## config.mk

```make
export PLATFORM = asap7
export DESIGN_NAME = wb_cmd_master
export DESIGN_NICKNAME = d
export VERILOG_FILES = /design/src/rtl/wb_cmd_master_pkg.sv /design/src/rtl/wb_cmd_master.sv
export SDC_FILE = /design/constraint.sdc
export NUM_CORES = 1
export LEC_CHECK = 0
export BUFFER_PORTS_ARGS = -buffer_cell BUFx2_ASAP7_75t_R
export CORE_MARGIN = 1
export CORE_UTILIZATION = 57
export CORNER = BC
export DETAILED_ROUTE_END_ITERATION = 10
export PLACE_DENSITY = 0.94
export SKIP_LAST_GASP = 1
export SYNTH_ARGS = -nofsm -noshare
export SYNTH_HDL_FRONTEND = slang
export SYNTH_SLANG_ARGS = --single-unit
export TNS_END_PERCENT = 30
```

## constraint.sdc

```tcl
# times in ps, capacitances in fF
create_clock -name wb_clk_i -period 418 [get_ports wb_clk_i]
set_clock_uncertainty 10 [all_clocks]
set_input_delay 83.6 -clock wb_clk_i [delete_from_list [all_inputs] [get_ports wb_clk_i]]
set_output_delay 83.6 -clock wb_clk_i [all_outputs]
set_load 2 [all_outputs]
```

## src/rtl/wb_cmd_master_pkg.sv

```systemverilog
// Shared types for the Wishbone command master:
// FSM state encoding and response status codes.
package wb_cmd_master_pkg;

    typedef enum logic [1:0] {
        S_IDLE = 2'd0,
        S_REQ  = 2'd1,
        S_WAIT = 2'd2,
        S_RESP = 2'd3
    } state_t;

    localparam logic [1:0] RSP_OK      = 2'd0;
    localparam logic [1:0] RSP_ERR     = 2'd1;
    localparam logic [1:0] RSP_RTY_EXH = 2'd2;
    localparam logic [1:0] RSP_TIMEOUT = 2'd3;

endpackage

```

## src/rtl/wb_cmd_master.sv

```systemverilog
// Single-outstanding pipelined Wishbone master driven by a
// valid/ready command stream, with retry and timeout handling.
module wb_cmd_master
    import wb_cmd_master_pkg::*;
#(
    parameter int WB_BUS_WIDTH   = 16,
    parameter int WB_ADDR_WIDTH  = 32,
    parameter int TIMEOUT_CYCLES = 255,
    parameter int RETRY_MAX      = 3,
    localparam int WB_SEL        = WB_BUS_WIDTH / 8
) (
    input  logic                     wb_clk_i,
    input  logic                     wb_reset_i,
    input  logic                     cmd_valid_i,
    output logic                     cmd_ready_o,
    input  logic                     cmd_we_i,
    input  logic [WB_ADDR_WIDTH-1:0] cmd_addr_i,
    input  logic [WB_BUS_WIDTH-1:0]  cmd_data_i,
    input  logic [WB_SEL-1:0]        cmd_sel_i,
    input  logic                     cmd_lock_i,
    output logic                     rsp_valid_o,
    input  logic                     rsp_ready_i,
    output logic [WB_BUS_WIDTH-1:0]  rsp_data_o,
    output logic [1:0]               rsp_status_o,
    output logic [WB_ADDR_WIDTH-1:0] wb_addr_o,
    output logic [WB_BUS_WIDTH-1:0]  wb_data_o,
    output logic [WB_SEL-1:0]        wb_sel_o,
    output logic                     wb_we_o,
    output logic                     wb_cyc_o,
    output logic                     wb_stb_o,
    output logic                     wb_lock_o,
    input  logic [WB_BUS_WIDTH-1:0]  wb_data_i,
    input  logic                     wb_ack_i,
    input  logic                     wb_err_i,
    input  logic                     wb_rty_i,
    input  logic                     wb_stall_i
);

    localparam logic [7:0] TMO_LAST = 8'(TIMEOUT_CYCLES - 1);
    localparam logic [3:0] RTY_LIM  = 4'(RETRY_MAX);

    state_t                  state;
    logic [7:0]              timer;
    logic [3:0]              retry_cnt;
    logic                    gap;
    logic                    lock_q;

    logic                    done;
    logic                    retry;
    logic                    tmo;
    logic [1:0]              done_status;
    logic [WB_BUS_WIDTH-1:0] done_data;

    // Decide whether this cycle ends the transaction, and how.
    always_comb begin
        done        = 1'b0;
        retry       = 1'b0;
        done_status = RSP_OK;
        done_data   = '0;
        tmo         = (timer == TMO_LAST);
        if (state == S_WAIT) begin
            if (wb_err_i) begin
                done        = 1'b1;
                done_status = RSP_ERR;
            end else if (wb_rty_i) begin
                if (retry_cnt < RTY_LIM) begin
                    retry = 1'b1;
                end else begin
                    done        = 1'b1;
                    done_status = RSP_RTY_EXH;
                end
            end else if (wb_ack_i) begin
                done        = 1'b1;
                done_status = RSP_OK;
                done_data   = wb_we_o ? '0 : wb_data_i;
            end else if (tmo) begin
                done        = 1'b1;
                done_status = RSP_TIMEOUT;
            end
        end else if (state == S_REQ && !gap && tmo) begin
            done        = 1'b1;
            done_status = RSP_TIMEOUT;
        end
    end

    always_ff @(posedge wb_clk_i or negedge wb_reset_i) begin
        if (!wb_reset_i) begin
            state        <= S_IDLE;
            cmd_ready_o  <= 1'b1;
            rsp_valid_o  <= 1'b0;
            rsp_data_o   <= '0;
            rsp_status_o <= RSP_OK;
            wb_addr_o    <= '0;
            wb_data_o    <= '0;
            wb_sel_o     <= '0;
            wb_we_o      <= 1'b0;
            wb_cyc_o     <= 1'b0;
            wb_stb_o     <= 1'b0;
            wb_lock_o    <= 1'b0;
            timer        <= '0;
            retry_cnt    <= '0;
            gap          <= 1'b0;
            lock_q       <= 1'b0;
        end else if (done) begin
            state        <= S_RESP;
            rsp_valid_o  <= 1'b1;
            rsp_status_o <= done_status;
            rsp_data_o   <= done_data;
            wb_addr_o    <= '0;
            wb_data_o    <= '0;
            wb_sel_o     <= '0;
            wb_we_o      <= 1'b0;
            wb_cyc_o     <= 1'b0;
            wb_stb_o     <= 1'b0;
            wb_lock_o    <= 1'b0;
        end else begin
            unique case (state)
                S_IDLE: begin
                    if (cmd_valid_i) begin
                        state       <= S_REQ;
                        cmd_ready_o <= 1'b0;
                        wb_addr_o   <= cmd_addr_i;
                        wb_data_o   <= cmd_data_i;
                        wb_sel_o    <= cmd_sel_i;
                        wb_we_o     <= cmd_we_i;
                        wb_cyc_o    <= 1'b1;
                        wb_stb_o    <= 1'b1;
                        wb_lock_o   <= cmd_lock_i;
                        lock_q      <= cmd_lock_i;
                        timer       <= '0;
                        retry_cnt   <= '0;
                        gap         <= 1'b0;
                    end
                end
                S_REQ: begin
                    // The gap cycle keeps cyc low once before re-requesting.
                    if (gap) begin
                        gap       <= 1'b0;
                        wb_cyc_o  <= 1'b1;
                        wb_stb_o  <= 1'b1;
                        wb_lock_o <= lock_q;
                    end else begin
                        timer <= timer + 8'd1;
                        if (!wb_stall_i) begin
                            wb_stb_o <= 1'b0;
                            state    <= S_WAIT;
                        end
                    end
                end
                S_WAIT: begin
                    if (retry) begin
                        retry_cnt <= retry_cnt + 4'd1;
                        timer     <= '0;
                        gap       <= 1'b1;
                        wb_cyc_o  <= 1'b0;
                        wb_lock_o <= 1'b0;
                        state     <= S_REQ;
                    end else begin
                        timer <= timer + 8'd1;
                    end
                end
                S_RESP: begin
                    if (rsp_ready_i) begin
                        rsp_valid_o <= 1'b0;
                        cmd_ready_o <= 1'b1;
                        state       <= S_IDLE;
                    end
                end
                default: state <= S_IDLE;
            endcase
        end
    end

endmodule

```

# --- Word-level counts from Yosys, hierarchy flattened ---
# Cells that the tools add are included.
# W data, S select, Z words.
word_totals:
  register_bits: 90
  inputBits: 76
  word_cells: 128
op_classes:
  addsub: 2
  order_cmp: 1
  n_eq_ne: 15
  n_mux: 70
  bitwise_logic: 1
  reduce_logical: 23
op_table:
  columns: ["cell", "count"]
  rows:
  - ["$mux W16", 8]
  - ["$mux W32", 3]
  - ["$mux W2", 16]
  - ["$mux W1", 30]
  - ["$mux W8", 3]
  - ["$pmux W8 S3", 1]
  - ["$reduce_and A4 Y1", 5]
  - ["$ne A3 B3 Y1 const B", 6]
  - ["$reduce_bool A2 Y1", 6]
  - ["$pmux W1 S3", 3]
  - ["$add A8 B1 Y8 const B", 1]
  - ["$eq A8 B8 Y1 const B", 1]
  - ["$mux W4", 2]
  - ["$ne A2 B2 Y1 const B", 4]
  - ["$pmux W2 S4", 1]
  - ["$pmux W4 S2", 1]
  - ["$reduce_and A3 Y1", 2]
  - ["$reduce_bool A3 Y1", 2]
  - ["$reduce_and A5 Y1", 1]
  - ["$add A4 B1 Y4 const B", 1]
  - ["$eq A2 B2 Y1 const B", 2]
  - ["$lt A4 B2 Y1 const B", 1]
  - ["$ne A4 B4 Y1 const B", 1]
  - ["$pmux W1 S2", 2]
  - ["other kinds (7)", 9]

# --- Longest topological paths before layout ---
# Gate-level depths: netlist (run 1).
depth:
  word_depth: 8
  mapped_depth: 9

# --- Worst setup path before layout (run 1) ---
# No wires, ideal clock.
synth_timing:
  path_type: "register to register"
  start: "register timer[6]"
  end: "register wb_addr_o[0]"
  setup_time_ps: 5.9
  arrival_ps: 226.6
  required_ps: 402.1
  setup_slack_ps: 175.4
  path_stages_with_launch: 9
  synth_period_minus_slack_ps: 242.6
  cell_sequence: "DFFASRHQNx1 -> OR4x1 -> OR5x1 -> BUFx3 -> OA22x2 -> OR2x2 -> BUFx6f -> BUFx3 -> OA211x2"
synth_between:
  elab_chain_len: 8
synth_lines:
  columns: ["element", "line_no", "source"]
  rows:
  - ["start: declaration", "wb_cmd_master.sv:43", "logic [7:0] timer;"]
  - ["start signal: assignment", "wb_cmd_master.sv:143", "timer <= timer + 8'd1;"]
  - ["start signal: assignment", "wb_cmd_master.sv:159", "timer <= timer + 8'd1;"]
  - ["$eq A8 B8 Y1 *", "wb_cmd_master.sv:60", "tmo = (timer == TMO_LAST);"]
  - ["$mux W1", "wb_cmd_master.sv:76", "end else if (tmo) begin"]
  - ["$mux W1", "wb_cmd_master.sv:72", "end else if (wb_ack_i) begin"]
  - ["$mux W1", "wb_cmd_master.sv:65", "end else if (wb_rty_i) begin"]
  - ["$mux W1", "wb_cmd_master.sv:62", "if (wb_err_i) begin"]
  - ["$mux W1 *", "wb_cmd_master.sv:61", "if (state == S_WAIT) begin"]
  - ["$reduce_bool A2 Y1 (no line)", null, null]
  - ["$reduce_and A2 Y1 (no line)", null, null]
  - ["end signal: assignment", "wb_cmd_master.sv:122", "wb_addr_o <= cmd_addr_i;"]
  - ["end: declaration", "wb_cmd_master.sv:25", "output logic [WB_ADDR_WIDTH-1:0] wb_addr_o,"]
# Mark *: on every way between the ends. The rest lies on a longest branch, timed or not.
# A chain may end at the register's enable or synchronous reset.

# --- Worst setup path in the final report (run 1) ---
layout_timing:
  start: "register state[1]"
  end: "register wb_stb_o"
layout_between:
  elab_chain_len: 7
layout_lines:
  columns: ["element", "line_no", "source"]
  rows:
  - ["start: declaration", "wb_cmd_master.sv:42", "state_t state;"]
  - ["start signal: assignment", "wb_cmd_master.sv:88", "state <= S_IDLE;"]
  - ["start signal: assignment", "wb_cmd_master.sv:105", "state <= S_RESP;"]
  - ["start signal: assignment", "wb_cmd_master.sv:120", "state <= S_REQ;"]
  - ["$eq A2 B1 Y1", "wb_cmd_master.sv:80, wb_cmd_master.sv:117", null]
  - ["$logic_and A1 B1 Y1 (2 in a row)", "wb_cmd_master.sv:80", "end else if (state == S_REQ && !gap && tmo) begin"]
  - ["$mux W1", "wb_cmd_master.sv:80", null]
  - ["$mux W1", "wb_cmd_master.sv:61", null]
  - ["$ne A4 B4 Y1 (no line), or another cell as far along", null, null]
  - ["$reduce_and A3 Y1 (no line)", null, null]
  - ["end signal: assignment", "wb_cmd_master.sv:98", "wb_stb_o <= 1'b0;"]
  - ["end signal: assignment", "wb_cmd_master.sv:114", "wb_stb_o <= 1'b0;"]
  - ["end signal: assignment", "wb_cmd_master.sv:127", "wb_stb_o <= 1'b1;"]
  - ["end: declaration", "wb_cmd_master.sv:30", "output logic wb_stb_o,"]
# Parallel ways exist; a longest one is shown, timed or not.

==> results of run 1 <==
synth_stat cells (2+ instances only):
master / n / area (um^2)
AO31x2: 2 / 0.4666
AO21x1: 15 / 1.312
OAI22x1: 3 / 0.4374
INVx1: 92 / 4.024
NAND2x1: 4 / 0.3499
OAI21x1: 6 / 0.6998
AND4x1: 2 / 0.2041
AND2x2: 3 / 0.2624
DFFASRHQNx1: 90 / 34.12
AND3x1: 11 / 0.9623
BUFx3: 7 / 0.6124
OA22x2: 2 / 0.2916
OA211x2: 53 / 6.182
OA21x2: 15 / 1.531
OR3x1: 10 / 0.8748
AND5x1: 2 / 0.2333
AO22x1: 17 / 2.231
AOI21x1: 4 / 0.4666
OR2x2: 58 / 5.074
BUFx2: 16 / 1.166
NOR2x1: 9 / 0.7873
OR5x1: 2 / 0.2333
sequential cells by signal, summed over array words and instances, names as in the netlist:
| register | cells |
|---|---|
| rsp_valid_o | 1 |
| timer | 8 |
| gap | 1 |
| wb_lock_o | 1 |
| wb_stb_o | 1 |
| wb_addr_o | 32 |
| rsp_data_o | 16 |
| wb_we_o | 1 |
| wb_data_o | 16 |
| state | 2 |
| lock_q | 1 |
| rsp_status_o | 2 |
| wb_sel_o | 2 |
| cmd_ready_o | 1 |
| retry_cnt | 4 |
| wb_cyc_o | 1 |
kinds of logic after synthesis:
kind of cell	after synthesis	synth area share (%)
DFF	90	54.09
buffers and inverters	116	9.431
AOI/OAI and AO/OA	119	22.01
other	1	0.06935
and+or+nand+nor	102	14.40
path summary, 6_finish.rpt:
check                                     end  slack [ps]  cells after the start   startpoint
worst max-delay path                 wb_stb_o          99                      7     state[1]
worst min-delay path              rsp_valid_o          29                      1  rsp_valid_o
worst max register to register       wb_stb_o          99                      7     state[1]
worst min register to register    rsp_valid_o          29                      1  rsp_valid_o
max in group asynchronous       wb_data_o[10]         262                      2   wb_reset_i
min in group asynchronous       wb_data_o[11]          43                      1   wb_reset_i
final cells by class:
cell class                      count  area [um^2]
Tap cell                           76        2.216
Tie cell                           90        3.937
Clock inverter                      1      0.08748
Sequential cell                    90        34.12
Timing Repair Buffer              154        11.42
Multi-Input combinational cell    221        22.96
Fill cell                         499        27.35
Clock buffer                       13        1.371
Inverter                           92        4.024
metal layers:
metal / up-vias / routed length (um) / global-route usage [%] / share of wire, %
M1: 1777 / - / - / -
M2: 2532 / 411 / 24.22 / 30
M3: 456 / 654 / 21.44 / 47
M4: 80 / 242 / 4.167 / 18
M5: 0 / 69 / 3.850 / 5.0
M6: 0 / 0 / 0 / 0
M7: - / 0 / 0 / 0
cell usage in the layout (no fill, tap or decap), drive strengths merged:
cell type  instances
AND3              11
AO21              15
AND4               2
TIEHI             90
AND5               2
OA22               2
OR3               10
OA21              15
NOR2               9
INV               93
OR5                2
NAND2              4
AO32               1
OR2               58
AO31               2
AO22              17
OAI22              3
DFFASRHQN         90
AO221              1
OR4                1
OAI21              6
BUF              167
OA211             53
AND2               3
AOI21              4
stage by stage:
stage	setup WS, ps	instances	area [um^2]
5_1_grt	88.87	737	80.13
3_3_place_gp	103.8	723	78.67
6_report	99.46	737	80.13
3_5_place_dp	94.84	723	78.67
4_1_cts	92.76	737	80.13
2_1_floorplan	175.4	517	66.97
worst max-delay path, delay by kind of cell (launching register included):
family | cells | cell delay, ps
buffers and inverters | 2 | 67
DFF | 1 | 76
AOI/OAI and AO/OA | 3 | 74
and+or+nand+nor | 2 | 88
where the power goes:
part | leakage [nW] | internal (mW) | switching, mW
registers | 9.95 | 0.494 | 0.0696
clock network | 1.11 | 0.0766 | 0.103
logic | 25.4 | 0.469 | 0.402
total | 36.5 | 1.04 | 0.575
==> run_results.csv, run 1 <==
group,metric,value,unit
run_status,status,"complete, no violations",
cts,max-clock-path-buffers,2,
finish,syn2layout_area_growth,27.05,%
routing,vias,4845,
routing,drc,0,
cts,cts_tree,"built",
place,dpl.hpwl,1045,um
synth,yosysUniqueCellTypes,27,
finish,nets,734,
finish,final_core_util,74.55,%
timing,hold-worst-slack,29.09,ps
cts,clock_sinks,90,
routing,viasPerCell,6.574,
place,io_buffer_count,149,
routing,firstDrtPassIters,3,
global_route,grt_pass1_wl,2168,um
timing,worst_slew_pin_slew,172.8,ps
setup_path,cp_slowest_stage_delay,76,ps
global_route,gr-usage-all-layers,10.84,%
cts,insertion_delay,48,ps
setup_path,worstPathArrival,357,ps
finish,diodes,0,
min_path,hp-class,"reg2reg",
die,rows,38,
timing,maxSlewViolCount,0,
setup_path,crit_path_top_delay_cell,"DFFASRHQNx1",
routing,routedWlPerCell,1.868,um
synth,netlist_instances,428,
setup_path,cp.required,457,ps
synth,synth_seq_cells,90,
die,die_w,12.52,um
synth,netlist_area,63.07,um^2
cts,h-tree-depth,3,
global_route,grt_remaining_overflow,0,
cts,postCtsSetupRepairBufs,0,
job,drv_cap,0,
timing,tns,0,ps
timing,period_share,76.21,%
setup_path,cp-start-kind,"flip-flop",
routing,routed_wl,1377,um
global_route,grt_max_degree,54,
synth,syn_avg_cell_area,0.1474,um^2
timing,hold_viol,0,
die,start_util,58.68,%
timing,fmax,3139,MHz
setup_path,endpoint_kind,"flip-flop",
timing,rsz0062_at_grt,"false",
timing,min_period,318.5,ps
setup_path,worstSetupPathType,"reg2reg",
cts,clock_tree.root_cell,"BUFx2",
synth,yosysWarnings,1,
die,die_h,12.52,um
cts,hold_buffers,0,
routing,ant_nets,0,
die,core,107.5,um^2
global_route,first_global_vias,4607,
synth,yosysSeqAreaShare,54.09,%
timing,slew_headroom,46.00,%
power_and_ir_drop,ir_worst_vdd,0.008890,V
power_and_ir_drop,total_power,1.615,mW
place,place_congestion,0.5511,
synth,ys_async_sr_fraction,100.0,%
power_and_ir_drop,p_leak,36.48,nW
timing,setup_viol,0,
cts,cts_made_buffers,9,
cts,path_clk_slew,30,ps
cts,cts-resized-gates,0,
setup_path,crit_chain,"INVx1 -> OR3x1 -> OA22x2 -> OR2x2 -> BUFx6f -> AO32x1 -> AO221x1",
power_and_ir_drop,power_density,20150,nW/um^2
setup_path,worst-path-max-fanout,50,
finish,drive_above_1_share,45.54,%
die,io_pins,150,
synth,synthFlopType,"DFFASRHQNx1",
routing,drt_iter0_markers,158,
die,die_area,156.7,um^2
No activity file was read; power rests on OpenSTA's default activity.
==> run 2, diff against run 1 <==
--- a/config.mk
+++ b/config.mk
@@ -5,12 +5,13 @@
 export SDC_FILE = /design/constraint.sdc
 export NUM_CORES = 1
 export LEC_CHECK = 0
+export ABC_AREA = 1
 export BUFFER_PORTS_ARGS = -buffer_cell BUFx2_ASAP7_75t_R
 export CORE_MARGIN = 1
-export CORE_UTILIZATION = 57
+export CORE_UTILIZATION = 53
 export CORNER = BC
 export DETAILED_ROUTE_END_ITERATION = 10
-export PLACE_DENSITY = 0.94
+export PLACE_DENSITY = 0.89
 export SKIP_LAST_GASP = 1
 export SYNTH_ARGS = -nofsm -noshare
 export SYNTH_HDL_FRONTEND = slang
==> constraint.sdc (replaced) <==
# times in ps, capacitances in fF
create_clock -name wb_clk_i -period 310 [get_ports wb_clk_i]
set_clock_uncertainty 10 [all_clocks]
set_input_delay 62 -clock wb_clk_i [delete_from_list [all_inputs] [get_ports wb_clk_i]]
set_output_delay 62 -clock wb_clk_i [all_outputs]
set_load 2 [all_outputs]
==> run 2 against run 1 <==
Against the previous run:
- global-route usage decreased by 0.70 points
- critical path depth increased by 1
- wire length is 2.4% lower
- clock power increased by 33%
- cell count shrank 3.4%
- setup slack lost 64 ps
- sequential power increased by 33%
- fmax rose by 16%
- highest routed layer unchanged
==> run_results.csv, run 2 <==
group,metric,value,unit
run_status,status,"complete, no violations",
finish,drive_above_1_share,29.81,%
routing,viasPerCell,6.430,
cts,cts_made_buffers,9,
global_route,grt_pass1_wl,2140,um
die,core,113.2,um^2
global_route,grt_remaining_overflow,0,
timing,fmax,3645,MHz
finish,syn2layout_area_growth,27.99,%
synth,post-synth-top-count-cell,"INVx1",
power_and_ir_drop,p_leak,32.49,nW
finish,multi_input_area,21.53,um^2
die,io_pins,150,
finish,diodes,0,
die,die_area,163.9,um^2
finish,fillers,526,
timing,period_share,88.49,%
global_route,gr-usage-all-layers,10.13,%
routing,firstDrtPassIters,3,
routing,routed_wl,1344,um
synth,ys_top_cells_by_area,"DFFASRHQNx1, AO22x1, INVx1, NOR2x1, OAI21x1",
synth,synth_top_area_share,55.18,%
setup_path,worstSetupPathType,"reg2reg",
die,die_w,12.80,um
synth,netlist_instances,395,
timing,hold_viol,0,
timing,min_period,274.3,ps
finish,nets,708,
synth,yosysSeqAreaShare,55.18,%
setup_path,crit_family,"flip-flops",
setup_path,crit_path_top_delay_cell,"DFFASRHQNx1",
cts,clock_sinks,90,
setup_path,worst-path-max-fanout,51,
cts,path_clk_slew,20,ps
cts,postCtsSetupRepairBufs,0,
timing,hold-worst-slack,14.45,ps
timing,rsz0062_at_grt,"false",
setup_path,crit_buf_inv,3,
global_route,first_global_vias,4294,
setup_path,crit_chain,"NAND3x1 -> INVx1 -> NAND2x1 -> OAI21x1 -> BUFx3 -> NOR2x2 -> BUFx6f -> AO22x1",
cts,insertion_delay,48,ps
routing,m2Wirelength,434,um
setup_path,cp-start-kind,"flip-flop",
synth,synth_seq_cells,90,
timing,maxSlewViolCount,0,
die,rows,39,
cts,cts_tree,"built",
finish,top_regs,"wb_addr_o (32), rsp_data_o (16), wb_data_o (16)",
timing,slew_headroom,61.50,%
place,io_buffer_count,149,
timing,worst_slew_pin_slew,123.2,ps
routing,vias,4578,
global_route,grt_max_degree,52,
power_and_ir_drop,power_density,25210,nW/um^2
cts,h-tree-depth,3,
finish,regArea,34.12,um^2
finish,final_core_util,69.94,%
timing,tns,0,ps
job,drv_cap,0,
place,dpl.cell_count,699,
cts,max-clock-path-buffers,2,
routing,routedWlPerCell,1.888,um
cts,cts-resized-gates,0,
routing,drc,0,
power_and_ir_drop,ir_worst_vdd,0.01031,V
place,dpl.hpwl,1060,um
synth,yosysWarnings,1,
routing,wl_m3,634,um
setup_path,endpoint_kind,"flip-flop",
routing,drt_iter0_markers,59,
synth,syn_avg_cell_area,0.1565,um^2
finish,final_common_cell,"BUFx2",
routing,wl_m4,203,um
finish,largest_register_ffs,32,
synth,synth.largest_area_cell,"DFFASRHQNx1",
finish,regMostFlops,"wb_addr_o",
min_path,hp-class,"in2async",
finish,final_cell_mix,"BUFx2, INVx1, DFFASRHQNx1, TIEHIx1, AO22x1",
synth,netlist_top_cells_count,"INVx1, DFFASRHQNx1, AO22x1, NOR2x1, OAI21x1",
synth,netlist_area,61.83,um^2
place,place_congestion,0.5833,
setup_path,worstPathArrival,298,ps
routing,ant_nets,0,
synth,yosysUniqueCellTypes,29,
synth,ys_async_sr_fraction,100.0,%
die,start_util,54.65,%
synth,synthFlopType,"DFFASRHQNx1",
finish,final-instance-count-excl-fill,712,
cts,clock_tree.root_cell,"BUFx4",
cts,hold_buffers,0,
setup_path,cp_slowest_stage_delay,73,ps
die,die_h,12.80,um
setup_path,cp.required,333,ps
power_and_ir_drop,total_power,1.995,mW
timing,setup_viol,0,
==> run 2: path summary, 6_finish.rpt <==
| kind | startpoint | end | slack [ps] | cells past startpoint |
|---|---|---|---|---|
| setup / recovery | state[1] | wb_data_o[15] | 36 | 8 |
| hold / removal | wb_reset_i | rsp_data_o[13] | 14 | 1 |
| setup reg to reg | state[1] | wb_data_o[15] | 36 | 8 |
| hold reg to reg | wb_stb_o | wb_stb_o | 29 | 1 |
| max in group asynchronous | wb_reset_i | wb_addr_o[24] | 209 | 2 |
| min in group wb_clk_i | cmd_data_i[11] | wb_data_o[11] | 15 | 2 |
==> run 2: layer usage <==
layer  share of wire (%)  global-route usage [%]  vias to the layer above
M4                    15                   3.886                       85
M7                     0                       0                        -
M3                    47                   19.26                      398
M2                    32                   23.61                     2429
M6                     0                       0                        0
M1                     -                       -                     1666
M5                   5.4                   3.411                        0
==> run 2: kinds of logic after synthesis <==
| logic type | Yosys count | synth area share (%) |
|---|---|---|
| other cells | 1 | 0.07074 |
| simple gates | 79 | 12.97 |
| flops | 90 | 55.18 |
| compound gates | 107 | 21.08 |
| xor+xnor | 3 | 0.7781 |
| buf+inv | 115 | 9.927 |
==> run 2: area by class of cell <==
type	instances	area share (%)
Sequential cell	90	43.11
Clock buffer	11	1.548
Clock inverter	2	0.2211
Timing Repair Buffer	155	14.54
Tie cell	90	4.974
Inverter	97	5.527
Tap cell	78	2.874
Multi-Input combinational cell	189	27.21
==> run 2: report_power, final <==
group          internal, mW  switching, mW
combinational         0.419          0.588
sequential            0.659         0.0902
clock                0.0994          0.139
==> run 2: per-stage QoR <==
| stage | setup slack, ps | cell area (um^2) |
|---|---|---|
| global route | 30.90 | 79.14 |
| global placement | 44.36 | 77.74 |
| finish | 35.67 | 79.14 |
| floorplan | 56.94 | 65.73 |
| detailed placement | 39.91 | 77.74 |
| CTS | 40.87 | 79.14 |
==> run 3, diff against run 2 <==
--- a/config.mk
+++ b/config.mk
@@ -11,7 +11,7 @@
 export CORE_UTILIZATION = 53
 export CORNER = BC
 export DETAILED_ROUTE_END_ITERATION = 10
-export PLACE_DENSITY = 0.89
+export PLACE_DENSITY = 0.81
 export SKIP_LAST_GASP = 1
 export SYNTH_ARGS = -nofsm -noshare
 export SYNTH_HDL_FRONTEND = slang
==> run 3 against run 2 <==
Against the previous run:
- flip-flop and latch count unchanged
- largest cell class unchanged
- highest routed layer unchanged
- setup slack better by 1.6 ps
- non-clock buffer count unchanged
- combinational power about the same
- first-iteration DRC count up 100%
- critical path depth unchanged
- fmax up 0.57%
- sequential share of layout area down 0.23 points
- clock power up 16%
==> run_results.csv, run 3 (synthesis gave the netlist of run 2 again) <==
group,metric,value,unit
cts,cts-resized-gates,0,
power_and_ir_drop,total_power,2.024,mW
timing,setup_viol,0,
cts,cts_tree,"built",
finish,fillers,576,
routing,routed_wl,1274,um
cts,path_clk_slew,20,ps
die,start_util,54.65,%
cts,postCtsSetupRepairBufs,0,
die,die_w,12.80,um
cts,h-tree-depth,3,
finish,regMostFlops,"wb_addr_o",
setup_path,worstPathArrival,306,ps
setup_path,endpoint_kind,"flip-flop",
finish,drive_above_1_share,30.14,%
place,io_buffer_count,149,
timing,min_period,272.8,ps
die,core,113.2,um^2
timing,fmax,3666,MHz
timing,tns,0,ps
cts,hold_buffers,0,
power_and_ir_drop,ir_worst_vdd,0.01039,V
finish,nets,708,
global_route,grt_max_degree,54,
global_route,grt_remaining_overflow,0,
finish,diodes,0,
timing,worst_slew_pin_slew,141.8,ps
global_route,grt_pass1_wl,2017,um
timing,hold-worst-slack,14.80,ps
run_status,status,"complete, no violations",
place,place_congestion,0.5504,
finish,syn2layout_area_growth,28.67,%
routing,vias,4514,
timing,period_share,87.99,%
die,die_h,12.80,um
power_and_ir_drop,p_leak,32.82,nW
cts,cts_made_buffers,9,
setup_path,r2r_slack,37,ps
place,dpl.hpwl,1004,um
global_route,gr-usage-all-layers,9.512,%
cts,insertion_delay,49,ps
finish,final_common_cell,"BUFx2",
finish,final_cell_mix,"BUFx2, INVx1, DFFASRHQNx1, TIEHIx1, AO22x1",
routing,routedWlPerCell,1.782,um
finish,final-instance-count-excl-fill,715,
global_route,first_global_vias,4129,
min_path,hp-class,"in2reg",
power_and_ir_drop,power_density,25430,nW/um^2
routing,drc,0,
die,rows,39,
cts,clock_tree.root_cell,"BUFx4",
timing,hold_viol,0,
place,dpl.cell_count,699,
setup_path,worstSetupPathType,"reg2reg",
timing,maxSlewViolCount,0,
setup_path,cp.required,343,ps
place,pre_cts_slack,46.01,ps
routing,drt_iter0_markers,120,
job,drv_cap,0,
timing,rsz0062_at_grt,"false",
cts,max-clock-path-buffers,2,
timing,slew_headroom,55.68,%
finish,largest_register_ffs,32,
die,io_pins,150,
setup_path,cp-start-kind,"flip-flop",
die,die_area,163.9,um^2
routing,firstDrtPassIters,4,
finish,top_regs,"wb_addr_o (32), rsp_data_o (16), wb_data_o (16)",
routing,ant_nets,0,
cts,clock_sinks,90,
timing,fin_ws,37.23,ps
setup_path,worst-path-max-fanout,51,
routing,viasPerCell,6.313,
==> run 3: cell count changes in the layout (fill, tap and decap cells not counted) <==
cell	delta
INVx3	+2
BUFx8	+2
INVx5	+1
INVx4	-2
==> run 3: routing by layer <==
layer | track usage (%) | vias up | share of wire, % | wire length, um
M1 | - | 1669 | - | -
M2 | 22.32 | 2377 | 34 | 430
M3 | 17.93 | 366 | 46 | 592
M4 | 3.109 | 102 | 13 | 166
M5 | 3.787 | 0 | 6.6 | 84
M6 | 0 | 0 | 0 | 0
M7 | 0 | - | 0 | 0
==> run 3: worst paths after layout <==
check / depth (start not counted) / startpoint / endpoint
worst min register to register: 1 / wb_stb_o / wb_stb_o
max in group asynchronous: 2 / wb_reset_i / wb_addr_o[25]
worst max-delay path: 8 / state[1] / wb_sel_o[0]
worst min-delay path: 2 / cmd_data_i[8] / wb_data_o[8]
min in group asynchronous: 1 / wb_reset_i / wb_data_o[8]
worst max register to register: 8 / state[1] / wb_sel_o[0]
==> run 3: area by class of cell <==
class | count | area (um^2) | area share (%)
inverters | 97 | 4.374 | 5.498
repair buffers | 155 | 11.50 | 14.46
well taps | 78 | 2.274 | 2.859
multi-input cells | 189 | 21.53 | 27.07
flip-flops and latches | 90 | 34.12 | 42.88
clock inverters | 3 | 0.2479 | 0.3115
clock buffers | 13 | 1.575 | 1.979
tie cells | 90 | 3.937 | 4.948
==> run 3: stage by stage <==
| stage | instance area (um^2) | util (%) |
|---|---|---|
| 3_3_place_gp | 77.74 | 68.70 |
| 6_report | 79.56 | 70.31 |
| 2_1_floorplan | 65.73 | - |
| 4_1_cts | 79.56 | 70.31 |
| 3_5_place_dp | 77.74 | 68.70 |
| 5_1_grt | 79.56 | 70.31 |
==> run 3: critical path, cell delays in order (launching register included) <==
cell	delay, ps
DFFASRHQNx1	72
INVx6	14
NAND2x2	11
AOI21x1	29
INVx3	10
OAI21x1	24
NOR2x2	10
BUFx3	25
AO22x1	36
==> run 3: where the power goes <==
| part | total [mW] | switching (mW) | leakage [nW] | internal (mW) |
|---|---|---|---|---|
| logic | 1.00 | 0.579 | 21.7 | 0.421 |
| clock network | 0.276 | 0.146 | 1.44 | 0.130 |
| registers | 0.748 | 0.0884 | 9.72 | 0.659 |
